==> src/rtl/datapath_param.sv <==
//==============================================================================
// Module  : datapath_param
// Brief   : Parametrised SAP-style datapath: A/B/OUT/IR/MAR/PC registers, 4-op
//           ALU with registered flags, async-read RAM and encoded bus mux.
//           Optional signed-overflow flag VF when DATAPATH_PARAM_VF_EN is defined.
// Revision: 1.0 - initial release
//==============================================================================
`default_nettype none

module datapath_param #(
    parameter int DATA_W = 8,
    parameter int ADDR_W = 4
) (
    input  logic              CLK,
    input  logic              RESETn,
    input  logic              CLR,
    input  logic [2:0]        BUS_SEL,
    input  logic              LD_A,
    input  logic              LD_B,
    input  logic              LD_O,
    input  logic              LD_I,
    input  logic              LD_M,
    input  logic              LD_R,
    input  logic              CE,
    input  logic              JMP,
    input  logic [1:0]        COND,
    input  logic [1:0]        ALU_OP,
    input  logic              FIn,
    input  logic [DATA_W-1:0] DEBUG,
    input  logic [DATA_W-1:0] INREG,
    output logic [DATA_W-1:0] BUS,
    output logic [3:0]        OPCODE,
    output logic              CF,
    output logic              ZF,
    output logic              NF,
`ifdef DATAPATH_PARAM_VF_EN
    output logic              VF,
`endif
    output logic [DATA_W-1:0] OUTREG,
    output logic [ADDR_W-1:0] PC_OUT
);

    localparam int          c_DEPTH = 2 ** ADDR_W;
    localparam logic [2:0]  c_SEL_DEBUG = 3'd0;
    localparam logic [2:0]  c_SEL_A     = 3'd1;
    localparam logic [2:0]  c_SEL_B     = 3'd2;
    localparam logic [2:0]  c_SEL_IR    = 3'd3;
    localparam logic [2:0]  c_SEL_PC    = 3'd4;
    localparam logic [2:0]  c_SEL_ALU   = 3'd5;
    localparam logic [2:0]  c_SEL_RAM   = 3'd6;

    logic [DATA_W-1:0] r_a;
    logic [DATA_W-1:0] r_b;
    logic [DATA_W-1:0] r_out;
    logic [DATA_W-1:0] r_ir;
    logic [ADDR_W-1:0] r_mar;
    logic [ADDR_W-1:0] r_pc;
    logic              r_cf;
    logic              r_zf;
    logic              r_nf;
    logic [DATA_W-1:0] r_ram [c_DEPTH];

    logic [DATA_W:0]   w_sum;
    logic [DATA_W:0]   w_diff;
    logic [DATA_W-1:0] w_alu_r;
    logic              w_alu_c;
    logic [DATA_W-1:0] w_ram_rd;
    logic              w_cond_ok;
    logic [DATA_W-1:0] w_bus;

    assign w_sum    = {1'b0, r_a} + {1'b0, r_b};
    assign w_diff   = {1'b0, r_a} + {1'b0, ~r_b} + {{DATA_W{1'b0}}, 1'b1};
    assign w_ram_rd = r_ram[r_mar];

    always_comb begin
        w_alu_r = '0;
        w_alu_c = 1'b0;
        case (ALU_OP)
            2'b00:   {w_alu_c, w_alu_r} = w_sum;
            2'b01:   {w_alu_c, w_alu_r} = w_diff;
            2'b10:   w_alu_r = r_a & r_b;
            default: w_alu_r = r_a ^ r_b;
        endcase
    end

    always_comb begin
        w_bus = '0;
        case (BUS_SEL)
            c_SEL_DEBUG: w_bus = DEBUG;
            c_SEL_A:     w_bus = r_a;
            c_SEL_B:     w_bus = r_b;
            c_SEL_IR:    w_bus = {{(DATA_W-ADDR_W){1'b0}}, r_ir[ADDR_W-1:0]};
            c_SEL_PC:    w_bus = {{(DATA_W-ADDR_W){1'b0}}, r_pc};
            c_SEL_ALU:   w_bus = w_alu_r;
            c_SEL_RAM:   w_bus = w_ram_rd;
            default:     w_bus = INREG;
        endcase
    end

    // Condition is evaluated on the pre-edge flags, so a same-cycle FIn has no effect on it
    always_comb begin
        w_cond_ok = 1'b0;
        case (COND)
            2'b00:   w_cond_ok = 1'b1;
            2'b01:   w_cond_ok = r_cf;
            2'b10:   w_cond_ok = r_zf;
            default: w_cond_ok = r_nf;
        endcase
    end

    always_ff @(posedge CLK) begin
        if (!RESETn || CLR) begin
            r_a   <= '0;
            r_b   <= '0;
            r_out <= '0;
            r_ir  <= '0;
            r_mar <= '0;
            r_pc  <= '0;
            r_cf  <= 1'b0;
            r_zf  <= 1'b0;
            r_nf  <= 1'b0;
        end else begin
            if (LD_A) r_a   <= w_bus;
            if (LD_B) r_b   <= w_bus;
            if (LD_O) r_out <= w_bus;
            if (LD_I) r_ir  <= w_bus;
            if (LD_M) r_mar <= w_bus[ADDR_W-1:0];
            if (JMP && w_cond_ok) r_pc <= w_bus[ADDR_W-1:0];
            else if (CE)          r_pc <= r_pc + 1'b1;
            if (FIn) begin
                r_cf <= w_alu_c;
                r_zf <= (w_alu_r == '0);
                r_nf <= w_alu_r[DATA_W-1];
            end
        end
    end

    // RAM keeps its contents across reset/clear; write address is the pre-edge MAR
    always_ff @(posedge CLK) begin
        if (RESETn && !CLR && LD_R) r_ram[r_mar] <= w_bus;
    end

`ifdef DATAPATH_PARAM_VF_EN
    logic r_vf;
    logic w_alu_v;

    always_comb begin
        w_alu_v = 1'b0;
        case (ALU_OP)
            2'b00:   w_alu_v = (r_a[DATA_W-1] == r_b[DATA_W-1]) &&
                               (w_sum[DATA_W-1] != r_a[DATA_W-1]);
            2'b01:   w_alu_v = (r_a[DATA_W-1] != r_b[DATA_W-1]) &&
                               (w_diff[DATA_W-1] != r_a[DATA_W-1]);
            default: w_alu_v = 1'b0;
        endcase
    end

    always_ff @(posedge CLK) begin
        if (!RESETn || CLR) r_vf <= 1'b0;
        else if (FIn)       r_vf <= w_alu_v;
    end

    assign VF = r_vf;
`endif

    assign BUS    = w_bus;
    assign OPCODE = r_ir[DATA_W-1:DATA_W-4];
    assign CF     = r_cf;
    assign ZF     = r_zf;
    assign NF     = r_nf;
    assign OUTREG = r_out;
    assign PC_OUT = r_pc;

endmodule

`default_nettype wire

==> config.mk <==
export PLATFORM = asap7
export DESIGN_NAME = datapath_param
export DESIGN_NICKNAME = d
export VERILOG_FILES = /design/src/rtl/datapath_param.sv
export SDC_FILE = /design/constraint.sdc
export NUM_CORES = 1
export LEC_CHECK = 0
export CORE_ASPECT_RATIO = 2
export CORE_MARGIN = 0.75
export CORE_UTILIZATION = 68
export CORNER = TC
export DETAILED_ROUTE_END_ITERATION = 8
export DONT_BUFFER_PORTS = 1
export HOLD_SLACK_MARGIN = 12.0
export PLACE_DENSITY_LB_ADDON = 0.08
export SYNTH_ARGS = -nofsm -noshare
export SYNTH_HDL_FRONTEND = slang
export SYNTH_SLANG_ARGS = --single-unit
==> constraint.sdc <==
# times in ps, capacitances in fF
create_clock -name CLK -period 620 [get_ports CLK]
set_input_delay 31 -clock CLK [delete_from_list [all_inputs] [get_ports CLK]]
set_output_delay 31 -clock CLK [all_outputs]
set_load 2 [all_outputs]
* Word-level counts from Yosys, hierarchy flattened
Memory sizes are Yosys's and may differ from the RTL's. A register that Yosys moved wholly into a read port is not among the register bits.
Cells that the tools add are included.
** Word-level totals
- Register bits after elaboration :: 43
- RAM bits :: 128
- Input port bits :: 35
- Output and inout bits :: 27
- Word-level logic and storage cells :: 48
- Memories kept :: 1
** Memory list
- r_ram :: depth 16, bits a word 8, read ports 1, clocked after Yosys merged registers in 1, write ports 1, RTL line 61 : logic [DATA_W-1:0] r_ram [c_DEPTH];
** Cells by class
- Add/sub/neg operators :: 4
- Equality and inequality tests :: 10
- Mux-type cells :: 10
- Bitwise logic cells :: 3
- Reductions and logical operators :: 11
** Operators by type and width (count)
- one-hot mux 8 bit (7 select lines) :: 1
- one-hot mux 8 bit (3 select lines) :: 1
- adder 8 x 8 -> 9 bit :: 2
- two-way mux 4 bit :: 4
- adder 9 x 1 -> 9 bit (second input constant) :: 1
- == test 3 bit (second input constant) :: 3
- AND 8 bit :: 1
- logical NOT 8 bit :: 1
- inverter 8 bit :: 1
- XOR 8 bit :: 1
- == test 3 x 2 -> 1 bit (second input constant) :: 2
- adder 4 x 1 -> 4 bit (second input constant) :: 1
- == test 2 x 1 -> 1 bit (second input constant) :: 2
- == test 2 bit (second input constant) :: 2
- logical NOT 2 bit :: 2
- == test 3 x 1 -> 1 bit (second input constant) :: 1
- logical AND 1 bit :: 3
- logical NOT 3 bit :: 1
- one-hot mux 1 bit (3 select lines) :: 1
- logical NOT 1 bit :: 2
- two-way mux 1 bit :: 2
- one-hot mux 1 bit (2 select lines) :: 1
- nonzero test 2 bit :: 1
- logical OR 1 bit :: 1

* Logic depth before layout (Yosys ltp)
Gate-level depths: netlist (run 1).
- Word-level depth :: 7
- Mapped depth :: 12
- Mapped depth without buffers :: 11

* Least setup slack after synthesis (run 1)
OpenSTA, ideal clock, no wires.
- Kind :: flip-flop to output port
- Start :: register r_b[1]
- End :: output port BUS[7]
- Data arrival time :: 404.4 ps
- Data required time :: 589.0 ps
- Path slack :: 184.6 ps
- Cell stages (with the launch flop) :: 13
- Buffers on the path :: 1
- Cells stage by stage :: DFFHQNx1 > INVx1 > FAx1 > INVx1 > FAx1 > MAJx2 > MAJx2 > OA21x2 > XNOR2x2 > AO21x1 > OA31x2 > BUFx6f > OR2x2
** Between the ends
- Word-level cells in the longest chain between the ends :: 5
- Elaborated cells between the ends (all ways) :: 6
- Those cells by class :: add/sub (3); mux (2); bitwise (1)
** Ends and longest elaborated chain
- start, declared :: RTL line 53 : logic [DATA_W-1:0] r_b;
- start signal, assigned :: RTL line 124 : if (LD_B) r_b <= w_bus;
- inverter 8 bit :: RTL line 72 : assign w_diff = {1'b0, r_a} + {1'b0, ~r_b} + {{DATA_W{1'b0}}, 1'b1};
- adder 8 x 8 -> 9 bit :: RTL line 72
- adder 9 x 1 -> 9 bit :: RTL line 72
- one-hot mux 8 bit (3 select lines) (*) :: RTL line 78 : case (ALU_OP)
- one-hot mux 8 bit (7 select lines) (*) :: RTL line 88 : case (BUS_SEL)
- end, declared :: RTL line 31 : output logic [DATA_W-1:0] BUS,
Mark *: on every way between the ends. The rest lies on a longest branch, timed or not.

* Worst setup path after layout (run 1)
Ends and elaborated chain as after synthesis.

==> results of run 1 <==
[area by class of cell]
class,instances,area (um2)
Clock buffer,18,3.57
Clock inverter,14,2.93
Fill cell,1075,56.2
Inverter,102,4.58
Multi-Input combinational cell,757,80.1
Sequential cell,175,51.1
Tap cell,150,4.37
Timing Repair Buffer,65,4.91
[how the worst min path moves through the flow]
stage,end,slack (ps),depth (start not counted)
final,PC_OUT[1],15,5
after global routing,PC_OUT[3],12,4
after CTS,r_ram[11][7],12,2
after detailed placement,r_a[3],51,2
after global placement,OUTREG[3],51,2
after floorplan,r_ir[3],50,2
[routing by layer]
layer | vias up | wire length, um | track usage (%)
M1 | 3844 | - | -
M2 | 5606 | 957 | 27.1
M3 | 671 | 1990 | 39.2
M4 | 129 | 288 | 4.49
M5 | 0 | 207 | 6.79
M6 | 0 | 0 | 0
M7 | - | 0 | 0
[power breakdown]
| group | switching [W] | internal [W] |
|---|---|---|
| logic | 0.0000891 | 0.0000987 |
| registers | 0.0000232 | 0.000381 |
| clock network | 0.000152 | 0.000137 |
| total | 0.000265 | 0.000617 |
[cells by family after synthesis]
kind of cell	after synthesis	synth area share, %
AO/OA/AOI/OAI	420	33.5
buffers and inverters	195	8.79
AND/OR/NAND/NOR	310	19.3
adder cells (fa/ha/maj)	13	1.34
flip-flops	175	35.5
XOR/XNOR	14	1.56
[cells in the mapped netlist (all sizes together), types with 3 or more instances]
cell type / number / area [um2]
OAI21: 28 / 3.27
FA: 3 / 0.612
NAND2: 165 / 14.4
MAJ: 10 / 1.31
AOI211: 4 / 0.700
AND4: 10 / 1.04
AND3: 16 / 1.40
AOI22: 7 / 1.02
AO21: 94 / 8.22
XNOR2: 7 / 1.12
NOR3: 5 / 0.802
AOI21: 7 / 0.816
OR2: 7 / 0.612
OA21: 159 / 16.2
OA31: 25 / 5.47
INV: 102 / 4.58
AO32: 7 / 0.816
NOR2: 21 / 1.84
DFFHQN: 175 / 51.0
AND2: 55 / 4.81
AO222: 3 / 0.525
AO221: 12 / 1.79
OA211: 53 / 6.18
BUF: 93 / 8.06
XOR2: 7 / 1.12
AO22: 11 / 1.44
OR3: 27 / 2.36
OA22: 3 / 0.437
AO211: 3 / 0.700
[state kept, by name, summed over array words and instances, names as in the netlist, named ones only]
name    count
CF          1
NF          1
OUTREG      8
PC_OUT      4
ZF          1
r_a         8
r_b         8
r_ir        8
r_mar       4
r_ram     128
[worst register-to-register path, stage delays in order, from the launching register on]
cell,delay (ps)
DFFHQNx1,60
INVx1,45
FAx1,41
INVx1,22
FAx1,32
MAJx2,38
MAJx2,31
OA21x2,26
XNOR2x2,31
AO21x1,22
OA31x2,68
OA31x2,62
[per-stage QoR]
| step | setup WS (ps) | instances | utilization (%) | cell area, um2 | hold slack [ps] |
|---|---|---|---|---|---|
| 3_3_place_gp | 138 | 1192 | 67.8 | 141 | 50.5 |
| 6_report | 28.7 | 1281 | 72.9 | 152 | 15.3 |
| 2_1_floorplan | 185 | 1127 | - | 144 | 49.7 |
| 5_1_grt | 10.9 | 1281 | 72.9 | 152 | 12.3 |
| 3_5_place_dp | 132 | 1192 | 67.8 | 141 | 51.3 |
| 4_1_cts | 36.2 | 1278 | 72.8 | 151 | 12.2 |
[what timing repair did]
| item | in CTS | in global routing |
|---|---|---|
| hold buffers | 54 | 3 |
| endpoints found under the hold margin | 53 | 9 |
| setup buffers | 0 | 0 |
==> reports/results.ini, run 1 <==
[run_status]
outcome=finished clean

[sta]
slew_headroom_pct=42.5
tightest_slew_ps=184
finalSetupViolations=0
fin_setup_tns_ps=0
grt_setup_unrepaired=false
skew_ps=8.25
min_period_ps=591
finalHoldViolCount=0
fmax_mhz=1690
drv_slew=0
finalCritPeriodShare_pct=95.4

[cells_and_area]
nets=1156
drive_above_1_share_pct=39.0
final_cell_mix=DFFHQNx1 (174), NAND2x1 (165), OA21x2 (159)
syn_to_final_growth_pct=5.39
final_common_cell=DFFHQNx1
antenna_cells=0

[worst_setup_path]
timing.rr.start=r_b[1]
crit_path_cell_trace=INVx1 -> FAx1 -> INVx1 -> FAx1 -> MAJx2 -> MAJx2 -> OA21x2 -> XNOR2x2 -> AO21x1 -> OA31x2 -> OR2x2
critPathLaunch=r_b[1]
crit_arrival_ps=560
r2r_end=r_ram[3][7]
crit_path_end=BUS[7]
rrSetupSlack_ps=127
critPathLaunchType=register
crit_cells=11
r2r_cells=11
cp_num_buf_inv=2
critical_path_class=reg2out
cpLargestDelayFamily=adder cells
crit_path_max_incr_delay_ps=68
crit_slowest_cell=OA31x2
timing.critical_path.to_type=output pin
cp.required_ps=589
path_max_fanout=21

[route]
first_pass_iters=4
ant_nets=0
route.detailed.drc=0
via_per_inst=8.00
wl_per_cell_um=2.69
drt_iter0_markers=222
num_vias=10250
wl_um=3440

[clocking]
cts_root_buf=BUFx4
numCtsBuffers=17
cts_tree=done
clkSlewWorstSetupHoldPaths_ps=19
cts_buffer_depth=2
cts.sinks=175
clk-insertion-delay-late_ps=90
htree_levels=4
cts_resized=0

[floorplanning]
die_w_um=11.8
fp.coreArea_um2=208
dieArea_um2=260
start_util_pct=69.2
die_h_um=22.1
fp-row-count=75
io_pins=62

[hold_path]
hold_path_startpoint=CE
hp-class=in2reg

[logic_synthesis]
synthArstFlopShare_pct=0
ys.flop_type=DFFHQNx1
yosysSeqAreaShare_pct=35.5
yosysWarnings=1
avgSynthCellArea_um2=0.128
synth.distinct_cells=42
syn_inst=1127
synth_seq_cells=175
syn_area_um2=144
syn_nets=1165

[grt]
grt_pass1_vias=9467
grt.total_usage_pct=16.2
grt_overflow=0
grt_max_degree=99
grt_pass1_wl_um=5090

[place]
port_buffers=0
place_hpwl_um=2440
place_congestion=0.651

[job]
cap_violations=0

[power]
power.leakage_nw=139
ir_worst_vdd_uv=3140
cellPowerDensity_mw_per_mm2=5820
power.total_w=0.000882

(Power assumes the default switching activity.)
==> run 2, diff against run 1 <==
--- a/config.mk
+++ b/config.mk
@@ -12,7 +12,7 @@
 export DETAILED_ROUTE_END_ITERATION = 8
 export DONT_BUFFER_PORTS = 1
 export HOLD_SLACK_MARGIN = 12.0
-export PLACE_DENSITY_LB_ADDON = 0.08
+export PLACE_DENSITY = 0.87
 export SYNTH_ARGS = -nofsm -noshare
 export SYNTH_HDL_FRONTEND = slang
 export SYNTH_SLANG_ARGS = --single-unit
==> run 2 against run 1 <==
Compared with the run above:
- die area is the same
- register-to-register slack is essentially flat
- critical endpoint unchanged
- worst setup slack improved by 2.4 ps
- hold slack got worse by 1.7 ps
- sequential cell count did not move
- critical path depth is the same
- sequential share of layout area about the same
- largest cell class unchanged
- via count is essentially flat
==> reports/results.ini, run 2 (synthesis gave the netlist of run 1 again) <==
[route]
via_per_inst=8.01  ; about the same
wl_per_cell_um=2.59  ; -3.7%
wl_um=3310  ; -3.8%
route.detailed.drc=0  ; unchanged
num_vias=10241  ; -0.088%
first_pass_iters=4  ; unchanged
ant_nets=0  ; unchanged
drt_iter0_markers=269  ; +21%

[floorplanning]
start_util_pct=69.2  ; unchanged
die_w_um=11.8  ; unchanged
dieArea_um2=260  ; unchanged
io_pins=62  ; unchanged
fp.coreArea_um2=208  ; unchanged
fp-row-count=75  ; unchanged
die_h_um=22.1  ; unchanged

[hold_path]
hp-class=in2reg

[power]
power.leakage_nw=141  ; +0.82%
cellPowerDensity_mw_per_mm2=6040  ; +3.9%
ir_worst_vdd_uv=2650  ; -16%
power_frac_comb_pct=20.5  ; -0.8 points
clockPowerShare_pct=35.2  ; +2.4 points
swShare_pct=26.6  ; -3.4 points
intPower_w=0.000672  ; +8.9%
power.total_w=0.000915  ; +3.8%
seqPwrFrac_pct=44.3  ; -1.6 points
p_sw_w=0.000243  ; -8.1%

[cells_and_area]
multi_input_area_um2=80.3  ; +0.18%
largest_reg_flops=128  ; unchanged
regMostFlops=r_ram
final_common_cell=DFFHQNx1
regArea_um2=51.1  ; unchanged
final_cell_mix=DFFHQNx1 (174), NAND2x1 (165), OA21x2 (159)
fillCellCount=1023  ; -4.8%
nets=1154  ; -0.17%
drive_above_1_share_pct=38.8  ; -0.20 points
antenna_cells=0  ; unchanged
syn_to_final_growth_pct=5.34  ; about the same

[sta]
grt_setup_unrepaired=false
skew_ps=6.95  ; -1.30 ps
finalHoldViolCount=0  ; unchanged
fin_setup_tns_ps=0  ; unchanged
tightest_slew_ps=217  ; +33.0 ps
finalCritPeriodShare_pct=95.0  ; -0.39 points
drv_slew=0  ; unchanged
fmax_mhz=1700  ; +0.41%
whs_ps=13.6  ; -1.70 ps
slew_headroom_pct=32.2  ; -10 points
min_period_ps=589  ; -2.43 ps
finalSetupViolations=0  ; unchanged

[clocking]
cts_buffer_depth=2  ; unchanged
cts_tree=done
htree_levels=4  ; unchanged
clk-insertion-delay-late_ps=88  ; -2 ps
cts_root_buf=BUFx4
cts_resized=0  ; unchanged
numCtsBuffers=17  ; unchanged
post-cts-setup-buffer-count=0  ; unchanged
cts.sinks=175  ; unchanged
clkSlewWorstSetupHoldPaths_ps=18  ; -2 ps

[grt]
grt_pass1_wl_um=5030  ; -1.2%
grt.total_usage_pct=15.7  ; -0.52 points
grt_max_degree=99  ; unchanged
grt_pass1_vias=9610  ; +1.5%
grt_overflow=0  ; unchanged

[worst_setup_path]
cp.required_ps=589  ; about the same
crit_arrival_ps=558  ; -2 ps
critPathLaunchType=register
path_max_fanout=21  ; unchanged
crit_path_end=BUS[7]
r2r_cells=8  ; -3
rrSetupSlack_ps=126  ; about the same
r2r_end=r_ram[5][4]
timing.critical_path.to_type=output pin
critical_path_class=reg2out
critPathLaunch=r_b[1]

[place]
place_hpwl_um=2330  ; -4.6%
place_congestion=0.609  ; -6.5%
port_buffers=0  ; unchanged

[run_status]
outcome=finished clean

[job]
cap_violations=0  ; unchanged

[run 2: metal layers]
metal	wire (um)	share of wire [%]	global-route usage, %
M2	936	28	27.4
M7	0	0	0
M4	285	8.6	4.41
M3	1920	58	37.4
M5	171	5.2	6.08
M6	0	0	0
[run 2: worst min-delay path by stage]
stage,from,to,depth (start not counted)
3_5_place_dp,LD_O,OUTREG[3],2
6_report,ALU_OP[1],ZF,5
2_1_floorplan,LD_I,r_ir[3],2
3_3_place_gp,LD_B,r_b[3],2
4_1_cts,LD_I,r_ir[7],4
5_1_grt,LD_I,r_ir[7],4
[run 2: layout make-up]
cell class	instances	share of cell area (%)
clock inverters	7	0.683
well taps	150	2.89
multi-input cells	758	53.0
inverters	102	3.02
flip-flops and latches	175	33.7
clock buffers	25	3.62
repair buffers	62	3.09
[run 2: through the flow]
stage | util (%) | cells | instance area [um2] | setup slack [ps]
finish | 72.9 | 1279 | 151 | 31.2
detailed placement | 67.8 | 1191 | 141 | 131
floorplan | - | 1127 | 144 | 185
global placement | 67.8 | 1191 | 141 | 139
CTS | 72.7 | 1274 | 151 | 37.2
global route | 72.9 | 1279 | 151 | 14.4
[run 2: what timing repair did]
item	CTS	global route
hold buffers	51	4
setup endpoints to repair	0	1
endpoints found under the hold margin	50	23
[run 2: critical path: stages, from the launching register on]
cell	delay, ps
DFFHQNx1	60
INVx1	46
FAx1	40
INVx1	22
FAx1	33
MAJx2	38
MAJx2	31
OA21x2	25
XNOR2x2	30
AO21x1	21
OA31x2	69
OR2x2	45
[run 2: power by group through the flow]
stage                     sequential, W  clock, W  combinational (W)
after floorplan                0.000412         0           0.000171
after global placement         0.000416         0           0.000175
after detailed placement       0.000417         0           0.000176
after CTS                      0.000406  0.000322           0.000184
after global routing           0.000407  0.000331           0.000193
final                          0.000406  0.000322           0.000187
==> run 3, diff against run 2 <==
--- a/config.mk
+++ b/config.mk
@@ -5,14 +5,14 @@
 export SDC_FILE = /design/constraint.sdc
 export NUM_CORES = 1
 export LEC_CHECK = 0
+export ABC_AREA = 1
 export CORE_ASPECT_RATIO = 2
 export CORE_MARGIN = 0.75
-export CORE_UTILIZATION = 68
+export CORE_UTILIZATION = 44
 export CORNER = TC
 export DETAILED_ROUTE_END_ITERATION = 8
 export DONT_BUFFER_PORTS = 1
 export HOLD_SLACK_MARGIN = 12.0
-export PLACE_DENSITY = 0.87
 export SYNTH_ARGS = -nofsm -noshare
 export SYNTH_HDL_FRONTEND = slang
 export SYNTH_SLANG_ARGS = --single-unit
==> run 3 against run 2 <==
Compared with the run above:
- worst setup slack improved by 23 ps
- largest cell class unchanged
- wire length increased by 6.9%
- non-clock buffer count increased by 7
- clock power increased by 25%
- synthesized cell count increased by 3.2%
==> reports/results.ini, run 3 <==
[run_status]
outcome=finished clean

[sta]
grt_setup_unrepaired=false
finalCritPeriodShare_pct=91.2  ; -3.8 points
min_period_ps=565  ; -23.4 ps
drv_slew=0  ; unchanged
whs_ps=17.1  ; +3.47 ps
fmax_mhz=1770  ; +4.1%
slew_headroom_pct=35.4  ; +3.2 points
finalHoldViolCount=0  ; unchanged
fin_setup_tns_ps=0  ; unchanged
skew_ps=8.24  ; +1.30 ps
tightest_slew_ps=207  ; -10.2 ps
setup_slack_ps=54.6  ; +23.4 ps
finalSetupViolations=0  ; unchanged

[route]
first_pass_iters=3  ; -1
route.detailed.drc=0  ; unchanged
wl_per_cell_um=2.58  ; -0.19%
num_vias=9815  ; -4.2%
ant_nets=0  ; unchanged
wl_um=3540  ; +6.9%
drt_iter0_markers=129  ; -52%
via_per_inst=7.16  ; -11%

[worst_setup_path]
timing.critical_path.to_type=output pin
cp.required_ps=589  ; about the same
cp_num_buf_inv=4  ; +2
crit_arrival_ps=534  ; -23 ps
crit_path_max_incr_delay_ps=75  ; +6 ps
rrSetupSlack_ps=104  ; -22 ps
cpLargestDelayFamily=compound AO/OA/AOI/OAI gates
cp_common_cell=AOI21x1
path_max_fanout=13  ; -38%
crit_path_cell_trace=INVx1 -> FAx1 -> INVx1 -> FAx1 -> INVx1 -> NAND2x1 -> AOI21x1 -> AOI21x1 -> OR2x2 -> AOI21x1 -> AOI21x1 -> OAI21x1 -> INVx2
crit_slowest_cell=DFFHQNx1
critical_path_class=reg2out
critPathLaunchType=register

[logic_synthesis]
synthTopCellsByArea=DFFHQNx1 (35%), AOI21x1 (14%), AO21x1 (12%), AND2x2 (6.2%), NOR2x1 (5.8%)
syn_inst=1163  ; +3.2%
synth.distinct_cells=42  ; unchanged
syn_area_um2=144  ; +0.48%
synth_seq_cells=175  ; unchanged
ys.flop_type=DFFHQNx1
synth_most_common_cell=AO21x1
yosysSeqAreaShare_pct=35.3  ; -0.17 points
avgSynthCellArea_um2=0.124  ; -2.6%
yosysTopAreaCell=DFFHQNx1
yosysWarnings=1  ; unchanged
yosysTopAreaCellShare_pct=35.3  ; -0.17 points
synthArstFlopShare_pct=0  ; unchanged
synthTopCellsByCount=AO21x1 (198), DFFHQNx1 (175), AOI21x1 (168)
syn_nets=1201  ; +3.1%

[cells_and_area]
final_cell_mix=AO21x1 (198), DFFHQNx1 (174), AOI21x1 (168)
drive_above_1_share_pct=23.9  ; -15 points
fillCellCount=1715  ; +68%
final_common_cell=AO21x1
stdcell_count=1370  ; +7.1%
regArea_um2=51.0  ; about the same
antenna_cells=0  ; unchanged
nets=1207  ; +4.6%
multi_input_area_um2=80.0  ; -0.29%
largest_reg_flops=128  ; unchanged
syn_to_final_growth_pct=7.89
regMostFlops=r_ram

[power]
power_frac_comb_pct=20.1  ; -0.4 points
power.leakage_nw=142  ; +1.3%
intPower_w=0.000713  ; +6.1%
ir_worst_vdd_uv=2440  ; -8.0%
seqPwrFrac_pct=40.0  ; -4.3 points
p_sw_w=0.000293  ; +20%
swShare_pct=29.1  ; +2.6 points
cellPowerDensity_mw_per_mm2=6450  ; +6.8%
clockPowerShare_pct=39.8  ; +4.6 points

[clocking]
htree_levels=4  ; unchanged
clk-insertion-delay-late_ps=81  ; -7 ps
post-cts-setup-buffer-count=0  ; unchanged
clkSlewWorstSetupHoldPaths_ps=15  ; -3 ps
numCtsBuffers=17  ; unchanged
cts_tree=done
cts_root_buf=BUFx8
cts.sinks=175  ; unchanged
hold_buffers=54  ; +5.9%
cts_buffer_depth=2  ; unchanged
cts_resized=0  ; unchanged

[grt]
grt.total_usage_pct=11.2  ; -4.4 points
grt_max_degree=66  ; -33%
grt_overflow=0  ; unchanged
grt_pass1_vias=9235  ; -3.9%
grt_pass1_wl_um=5260  ; +4.6%

[place]
port_buffers=0  ; unchanged
place_hpwl_um=2610  ; +12%
place_ws_ps=113  ; -18.3 ps
placedCellCount=1284  ; +7.8%
place_congestion=0.626  ; +2.9%

[floorplanning]
start_util_pct=44.5  ; -25 points
fp.coreArea_um2=325  ; +56%
die_w_um=14.3  ; +21%
dieArea_um2=388  ; +49%
die_h_um=27.1  ; +23%
fp-row-count=94  ; +25%
io_pins=62  ; unchanged

[hold_path]
hp-class=in2reg

[job]
cap_violations=0  ; unchanged

## run 3: changes by cell type in the layout (fill, tap and decap cells not counted), sizes merged, moves of 11 or more
cell | before | now
AND2 | 55 | 102
AND3 | 16 | 37
AO21 | 94 | 216
AO221 | 12 | 1
AOI21 | 7 | 168
INV | 107 | 119
NAND2 | 165 | 56
NOR2 | 21 | 101
OA21 | 159 | 7
OA211 | 53 | 4
OA31 | 25 | 0
OAI21 | 28 | 46
OR3 | 27 | 3
## run 3: worst min-delay path, delay by kind of cell
kind / cells / cell delay [ps]
AOI/OAI and AO/OA: 3 / 29
and+or+nand+nor: 3 / 50
## run 3: power groups by stage
stage / clock network (W) / registers [W] / logic [W]
2_1_floorplan: 0 / 0.000408 / 0.000185
3_3_place_gp: 0 / 0.000413 / 0.000194
3_5_place_dp: 0 / 0.000413 / 0.000195
4_1_cts: 0.000404 / 0.000403 / 0.000203
5_1_grt: 0.000414 / 0.000404 / 0.000212
6_report: 0.000401 / 0.000403 / 0.000202
## run 3: cell type report
class	instances	share of cell area [%]
inverters	112	3.40
clock inverters	11	1.36
multi-input cells	794	51.3
clock buffers	21	4.23
repair buffers	69	3.40
flip-flops and latches	175	32.7
well taps	188	3.52
## run 3: logic make-up (layout without fill, tap and decap cells)
logic type / count (synthesis) / after routing / share of synthesized area, %
AOI/OAI and AO/OA: 458 / 458 / 33.1
DFF: 175 / 175 / 35.3
and+or+nand+nor: 313 / 313 / 19.7
adders and majority gates: 5 / 5 / 0.605
xor gates and xnor gates: 18 / 18 / 2.00
buffers and inverters: 194 / 213 / 9.28
## run 3: metal layers
metal | GRT usage, % | wire [um] | up-vias
M1 | - | - | 3855
M2 | 19.1 | 1110 | 5529
M3 | 28.7 | 2140 | 358
M4 | 1.94 | 161 | 73
M5 | 3.77 | 138 | 0
M6 | 0 | 0 | 0
M7 | 0 | 0 | -
## run 3: stage by stage
step,instance area [um2],total power [W],utilization (%)
floorplan,144,0.000593,-
global placement,143,0.000607,44.1
detailed placement,143,0.000607,44.1
CTS,156,0.00101,48.0
global route,156,0.00103,48.0
finish,156,0.00101,48.0
## run 3: worst paths after layout
check,to,depth (start not counted),start
max,BUS[7],13,r_b[1]
min,ZF,6,ALU_OP[1]
max reg2reg,r_ram[10][7],14,r_b[1]
min reg2reg,r_ram[3][6],2,r_ram[3][6]
